[config.mk]
export PLATFORM = ihp-sg13g2
export DESIGN_NAME = inv_permutation_func
export DESIGN_NICKNAME = d
export VERILOG_FILES = /design/src/rtl/inv_permutation_func.sv
export SDC_FILE = /design/constraint.sdc
export NUM_CORES = 1
export LEC_CHECK = 0
export BUFFER_PORTS_ARGS = -buffer_cell sg13g2_buf_2
export CAP_MARGIN = 20
export CORE_MARGIN = 30
export CORE_UTILIZATION = 35
export DETAILED_ROUTE_END_ITERATION = 8
export GPL_TIMING_DRIVEN = 0
export PLACE_DENSITY = 0.56
export RECOVER_POWER = 25
export REMOVE_ABC_BUFFERS = 1
export SLEW_MARGIN = 20
export SYNTH_ARGS = -nofsm -noshare
export SYNTH_HDL_FRONTEND = slang
export SYNTH_SLANG_ARGS = --single-unit
[constraint.sdc]
create_clock -name clk -period 2.6 [get_ports clk]
set_input_delay 0.13 -clock clk [delete_from_list [all_inputs] [get_ports clk]]
set_output_delay 0.13 -clock clk [all_outputs]
set_load 0.02 [all_outputs]
[src/rtl/inv_permutation_func.sv]
// Inverse pi lane permutation over a stream of 64 slices of 25 bits.
// One slice is held at a time: load it, permute it in place, then write it out under handshake.
module inv_permutation_func #(
    parameter int W     = 25,
    parameter int LINES = 64,
    parameter int CNT_W = 6
) (
    input  logic             clk,
    input  logic             rst,
    input  logic             start,
    input  logic             in_valid,
    input  logic [W-1:0]     line_in,
    output logic             in_ready,
    input  logic             out_ready,
    output logic             write_enable,
    output logic [W-1:0]     write_value,
    output logic [CNT_W-1:0] cnt_value,
    output logic             busy,
    output logic             done
);

    localparam logic [2:0] S_IDLE  = 3'd0;
    localparam logic [2:0] S_LOAD  = 3'd1;
    localparam logic [2:0] S_PERM  = 3'd2;
    localparam logic [2:0] S_WRITE = 3'd3;
    localparam logic [2:0] S_DONE  = 3'd4;

    localparam logic [CNT_W-1:0] LAST = CNT_W'(LINES - 1);

    logic [2:0]       state;
    logic [W-1:0]     slice_reg;
    logic [W-1:0]     slice_pi;
    logic [CNT_W-1:0] cnt;

    // out(x,y) = in(y, (2x+3y) mod 5), bit index 5*y + x; undoes the forward pi.
    for (genvar y = 0; y < 5; y++) begin : g_row
        for (genvar x = 0; x < 5; x++) begin : g_col
            assign slice_pi[5*y + x] = slice_reg[5*((2*x + 3*y) % 5) + y];
        end
    end

    always_ff @(posedge clk or posedge rst) begin
        if (rst) begin
            state     <= S_IDLE;
            slice_reg <= '0;
            cnt       <= '0;
        end else begin
            case (state)
                S_IDLE: begin
                    if (start) begin
                        cnt   <= '0;
                        state <= S_LOAD;
                    end
                end
                S_LOAD: begin
                    if (in_valid) begin
                        slice_reg <= line_in;
                        state     <= S_PERM;
                    end
                end
                S_PERM: begin
                    slice_reg <= slice_pi;
                    state     <= S_WRITE;
                end
                S_WRITE: begin
                    if (out_ready) begin
                        if (cnt == LAST) begin
                            state <= S_DONE;
                        end else begin
                            cnt   <= cnt + 1'b1;
                            state <= S_LOAD;
                        end
                    end
                end
                S_DONE: begin
                    cnt   <= '0;
                    state <= S_IDLE;
                end
                default: state <= S_IDLE;
            endcase
        end
    end

    // write_value mirrors slice_reg continuously; only write_enable qualifies it.
    assign in_ready     = (state == S_LOAD);
    assign write_enable = (state == S_WRITE);
    assign write_value  = slice_reg;
    assign cnt_value    = cnt;
    assign busy         = (state != S_IDLE);
    assign done         = (state == S_DONE);

endmodule

==> impl_summary.txt, run 1 <==
----------------------------------------------------
[STA]
  Max-fanout violation count ... 0
  Setup repair after global routing missed its margin ... no
  WHS ... 0.0911 ns
  Final Hold Fails ... 0
  Minimum period implied by the final worst setup slack ... 1.30 ns
  Rel. slew slack ... 0.909
  Least-Margin Pin Slew ... 0.228 ns
  Highest Clock Rate ... 0.771 GHz
  Max Transition Viols Final ... 0
  Setup tns final ... 0 ns
  Final worst path period share ... 0.499
  Final number of setup-violating endpoints ... 0
  Post-route clock skew ... 0.00324 ns

[Clock tree]
  Maximum clock insertion buffer count ... 2
  Setup repair bufs after CTS ... 0
  Number of clock sinks ... 34
  Clock tree from TritonCTS ... built
  CTS clock-pin slew for the worst setup and hold paths ... 0.04 ns
  Clock tree root driver cell ... buf_4
  Number of gates given a new drive strength after cts ... 0
  Number of CTS-inserted buffers ... 9
  Number of hold buffers added after cts ... 0
  Clock latency at the later pin of the worst-skew pair ... 0.23 ns
  Htree depth ... 3

[Global routing]
  Initial antenna violation count ... 0
  Tot GR Track Use ... 0.0450
  Vias in the first global route ... 1641
  First-pass GRT wire length ... 11.5 mm
  Final global-route overflow total ... 0
  Largest net degree at the start of global routing ... 9

[Worst setup path]
  Crit start category ... register
  Worst Reg-to-Reg Cells ... 7
  Start point of the critical path ... state[0]$_DFFE_PP0P_
  Startpoint of the worst-slack reg-to-reg timing path ... state[0]$_DFFE_PP0P_
  Critical path data required time ... 2.71 ns
  CP Class ... register to register
  Critical Path Fanout Max ... 8
  Reg2reg setup slack ... 1.30 ns
  Sort of element at the end of the critical path ... register
  Endpoint of the worst-slack reg-to-reg timing path ... write_value[1]$_DFFE_PP0P_
  Arrival time of data at the critical path endpoint ... 1.41 ns

[Drt]
  Number of remaining DRC errors ... 0
  Per-cell via count in the routed design ... 5.27
  Total via count in the routed design ... 1507
  Detailed Route WL ... 7.79 mm
  Drt first pass iters ... 4
  DRC violation total after the first TritonRoute iteration ... 53
  Post-detailed-route wirelength per cell ... 27.2 um
  Antenna-violating nets left ... 0

[Yosys]
  Cell with the most instances after synthesis ... nor2_1
  Proportion of synthesized area in mux cells ... 0.0275
  Avg Cell Area, Syn ... 16.7 um2
  Share of the synthesized area in the top cell type ... 0.506
  Largest cells by area after synthesis ... dfrbpq_1 (51%), nor2_1 (16%), nor3_2 (9.9%), buf_8 (2.9%), mux2_1 (2.8%)
  Leading register cell type out of synthesis ... dfrbpq_1
  Parity-gate share of the synthesized area counting xor and xnor cells ... 0
  Share of the yosys chip area belonging to registers ... 0.506
  Cell types with the highest counts after synthesis ... nor2_1 (71), dfrbpq_1 (34), nor3_2 (20)
  Dominant combinational cell family by area after synthesis ... simple AND/OR/NAND/NOR gates
  Number of warnings printed during yosys synthesis ... 1
  Cell count after synthesis ... 197
  Area of the mapped netlist ... 0.00329 mm2
  Synth unique cells ... 28
  Yosys reg bits ... 34
  Compound-cell area share of the yosys netlist ... 0.0463
  Synth area leader ... dfrbpq_1
  Area share of and/or/nand/nor cells after synthesis ... 0.364

[Pwr]
  Leakage power ... 331 nW
  Portion of total power attributed to sequential cells ... 0.516
  Comb pwr share ... 0.366
  Clock power share ... 0.118
  Worst supply voltage drop on vdd ... 3.58 mV
  Switching component of the power ... 719 uW
  Pwr Total ... 2.22 mW
  Int Pwr ... 1.50 mW
  Power per cell area ... 551 mW/mm2
  Fraction of power spent switching nets ... 0.324

[Status]
  Outcome ... complete, no violations

[Placed design]
  Number of cells after detailed placement ... 271
  DPL Wire Length ... 6.27 mm
  I/O Buffers ... 64
  GP Congestion ... 0.507

[Floorplanning]
  Die outline area ... 0.0246 mm2
  Overall die height ... 157 um
  Effective utilization at floorplan ... 0.361
  Width of the chip ... 157 um
  Total I/O pin count ... 65
  Well-Tap Cells ... 0
  Core ar. ... 0.00912 mm2
  Number of standard-cell rows in the floorplan ... 25

[Cells and area]
  Number of nets in the finished design ... 312
  Share of layout cells above drive strength 1 ... 0.343
  Non-Filler Instances ... 286
  Syn-to-layout area delta ... 22.4%
  Ant diodes ... 0

[Worst hold path]
  Worst Hold Class ... input port to register
  Hold path startpoint ... line_in[23]
  Endpoint with the worst hold slack ... write_value[23]$_DFFE_PP0P_
  WHS Path Cells ... 3

[Job]
  Max-cap violations ... 0

----------------------------------------------------
power groups by stage:
stage	Combinational (mW)	Clock, mW	Sequential (mW)
after floorplan	0.369	0	1.26
after global placement	0.779	0	1.16
after detailed placement	0.840	0	1.15
after CTS	0.840	0.272	1.15
after global routing	0.903	0.293	1.17
final	0.814	0.262	1.15
area by class of cell:
cell class,instances,area (um2)
Inverter,6,32.7
Timing Repair Buffer,84,726
Fill cell,593,5090
Sequential cell,34,1670
Multi-Input combinational cell,147,1440
Clock buffer,9,131
Clock inverter,6,32.7
per-stage QoR:
stage	util	setup slack (ns)	area (um2)
finish	0.442	1.30	4030
global route	0.442	1.18	4030
CTS	0.442	1.27	4030
detailed placement	0.424	1.27	3870
global placement	0.408	1.30	3720
floorplan	-	1.53	3140
worst max-delay path, stage by stage (launching register included):
cell and delay, ns:
dfrbpq_1 0.18, buf_1 0.16, nand2b_1 0.13, or2_1 0.08
buf_1 0.12, buf_1 0.20, mux2_1 0.20, mux2_1 0.11
routing by layer:
metal,vias up,share of wire,GRT usage,wire length [um]
Metal5,-,0.00064,0,5
Metal4,2,0.0033,0,26
Metal3,8,0.42,0.0668,3240
Metal2,653,0.58,0.119,4520
Metal1,844,-,-,-
cell usage in the layout (no fill, tap or decap), types with 9 or more instances in the layout:
cell	Yosys	routed
buf_1	1	20
buf_2	4	64
buf_4	1	9
dfrbpq_1	34	34
inv_1	6	12
nor2_1	71	71
nor3_1	10	10
nor3_2	20	20
cell families after synthesis:
logic type / count (synthesis)
compound gates: 14
mux: 5
buf+inv: 16
flops: 34
simple gates: 128
flip-flops by register name (all words and copies together) (netlist names):
signal	count
state	3
cnt_value	6
write_value	25
worst max-delay path by stage:
stage / depth (start not counted) / end
after detailed placement: 7 / write_value[1]$_DFFE_PP0P_
final: 7 / write_value[1]$_DFFE_PP0P_
after global placement: 4 / write_value[1]$_DFFE_PP0P_
after CTS: 7 / write_value[1]$_DFFE_PP0P_
after global routing: 7 / write_value[1]$_DFFE_PP0P_
after floorplan: 4 / write_value[1]$_DFFE_PP0P_
Note: power is estimated with default switching activity, not from simulation.
==> run 2: changes to the inputs <==
clock period = 1.3 ns   (was 2.6 ns; I/O delays follow)
==> run 2 against run 1 <==
- register-to-register slack got worse by 1.2 ns
- non-clock buffer count unchanged
- die area unchanged
- critical path type unchanged
==> impl_summary.txt, run 2 (synthesized netlist as in run 1, its figures left out) <==
----------------------------------------------------
[Cells and area]
  Syn-to-layout area delta ... 22.8%
  Number of flip-flops under the largest register name ... 25
  Final Core Density ... 0.444
  Share of layout cells above drive strength 1 ... 0.360
  Most used cells in the layout excluding fill and tap cells ... nor2_1 (71), buf_2 (68), dfrbpq_1 (34), nor3_2 (20), buf_1 (15)
  Total of fill cells in the finished design ... 592
  Commonest non-fill, non-tap cell in the layout ... nor2_1
  Number of nets in the finished design ... 312
  Ant diodes ... 0

[Worst hold path]
  WHS Path Cells ... 3
  Worst Hold Class ... input port to register

[Drt]
  DRC violation total after the first TritonRoute iteration ... 63
  Total via count in the routed design ... 1506
  Number of remaining DRC errors ... 0
  Detailed Route WL ... 7.82 mm
  Per-cell via count in the routed design ... 5.27
  Post-detailed-route wirelength per cell ... 27.3 um
  Drt first pass iters ... 4
  Antenna-violating nets left ... 0

[Worst setup path]
  Crit start category ... register
  Max incr delay on CP ... 0.21 ns
  Sort of element at the end of the critical path ... register
  Arrival time of data at the critical path endpoint ... 1.30 ns
  Critical path data required time ... 1.41 ns
  Buf+Inv Stages, Crit Path ... 3
  Top Family by Delay on Critical Path ... buffers and inverters
  Crit. path cell count ... 6
  Chain of cells forming the critical path ... buf_2 -> nand3b_1 -> a21oi_2 -> buf_1 -> buf_2 -> mux2_1
  Critical Path Fanout Max ... 8
  Cell mode on critical path ... buf_2
  Worst path slowest cell ... dfrbpq_1
  Worst Reg-to-Reg Cells ... 6
  CP Class ... register to register

[Global routing]
  Vias in the first global route ... 1637
  First-pass GRT wire length ... 11.5 mm
  Final global-route overflow total ... 0
  Tot GR Track Use ... 0.0450
  Initial antenna violation count ... 0
  Largest net degree at the start of global routing ... 9

[Pwr]
  Clock power share ... 0.117
  Int Pwr ... 3.02 mW
  Leakage power ... 331 nW
  Power per cell area ... 1100 mW/mm2
  Worst supply voltage drop on vdd ... 7.16 mV
  Portion of total power attributed to sequential cells ... 0.514
  Comb pwr share ... 0.369
  Fraction of power spent switching nets ... 0.323
  Switching component of the power ... 1.44 mW

[Clock tree]
  Clock latency at the later pin of the worst-skew pair ... 0.22 ns
  Clock tree from TritonCTS ... built
  Htree depth ... 3
  CTS clock-pin slew for the worst setup and hold paths ... 0.04 ns
  Number of CTS-inserted buffers ... 9
  Clock tree root driver cell ... buf_4
  Maximum clock insertion buffer count ... 2
  Number of clock sinks ... 34

[STA]
  Post-route clock skew ... 0.00379 ns
  Max-fanout violation count ... 0
  PnR worst setup slack ... 0.107 ns
  Highest Clock Rate ... 0.838 GHz
  Final number of setup-violating endpoints ... 0
  Least-Margin Pin Slew ... 0.229 ns
  Setup repair after global routing missed its margin ... no
  Final worst path period share ... 0.918
  Minimum period implied by the final worst setup slack ... 1.19 ns
  Final Hold Fails ... 0
  Rel. slew slack ... 0.909
  WHS ... 0.0266 ns
  Max Transition Viols Final ... 0

[Floorplanning]
  Number of standard-cell rows in the floorplan ... 25
  Effective utilization at floorplan ... 0.361
  Core ar. ... 0.00912 mm2
  Die outline area ... 0.0246 mm2
  Well-Tap Cells ... 0
  Total I/O pin count ... 65
  Width of the chip ... 157 um
  Overall die height ... 157 um

[Placed design]
  DPL Wire Length ... 6.27 mm
  GP Congestion ... 0.507
  I/O Buffers ... 64
  DP Worst Slack ... -0.0255 ns

[Job]
  Max-cap violations ... 0

[Status]
  Outcome ... complete, no violations

----------------------------------------------------
[run 2: cell types whose count changed in the layout (fill, tap and decap cells not counted)]
cell | previous run | this run
buf_1 | 20 | 15
buf_2 | 64 | 68
buf_4 | 9 | 10
[run 2: through the flow]
step           area (um2)  std cells  power (mW)  TNS [ns]
3_5_place_dp         3870        271        3.99   -0.0255
6_report             4040        286        4.46         0
5_1_grt              4040        286        4.75         0
2_1_floorplan        3140        187        3.26         0
3_3_place_gp         3720        251        3.89         0
4_1_cts              4030        286        4.52  -0.00109
[run 2: area by class of cell]
class,count,area [um2],area share
flip-flops and latches,34,1670,0.412
clock buffers,9,131,0.0323
inverters,6,32.7,0.00808
repair buffers,84,740,0.183
clock inverters,6,32.7,0.00808
multi-input cells,147,1440,0.357
[run 2: worst register-to-register path, stage delays in order, from the launching register on]
cell and delay (ns):
dfrbpq_1 0.21, buf_2 0.12, nand3b_1 0.16, a21oi_2 0.09, buf_1 0.15, buf_2 0.17, mux2_1 0.18
[run 2: power by group through the flow]
stage | sequential (mW) | combinational, mW | clock, mW
detailed placement | 2.31 | 1.68 | 0
floorplan | 2.52 | 0.737 | 0
finish | 2.29 | 1.65 | 0.522
global placement | 2.33 | 1.56 | 0
global route | 2.34 | 1.82 | 0.586
CTS | 2.30 | 1.68 | 0.545
[run 2: metal layers]
layer,track usage,vias up,wire (um)
Metal2,0.119,649,4520
Metal1,-,845,-
Metal3,0.0670,10,3220
Metal5,0,-,5
Metal4,0,2,66
[run 2: worst paths after layout]
kind | from | end | slack, ns
worst max-delay path | state[1]$_DFFE_PP0P_ | write_value[1]$_DFFE_PP0P_ | 0.11
worst min-delay path | line_in[23] | write_value[23]$_DFFE_PP0P_ | 0.03
worst max register to register | state[1]$_DFFE_PP0P_ | write_value[1]$_DFFE_PP0P_ | 0.11
worst min register to register | write_value[0]$_DFFE_PP0P_ | write_value[0]$_DFFE_PP0P_ | 0.32
max in group asynchronous | rst | write_value[11]$_DFFE_PP0P_ | 0.72
min in group asynchronous | rst | cnt_value[1]$_DFFE_PP0P_ | 0.28
[run 2: repair_timing]
| action | 4_1_cts | 5_1_grt |
|---|---|---|
| hold buffers | 0 | 0 |
| gates cloned | 0 | 0 |
| gates resized for setup | 1 | 5 |
| hold endpoints to repair | 0 | 0 |
| setup endpoints to repair | 2 | 19 |
| setup buffers | 0 | 0 |
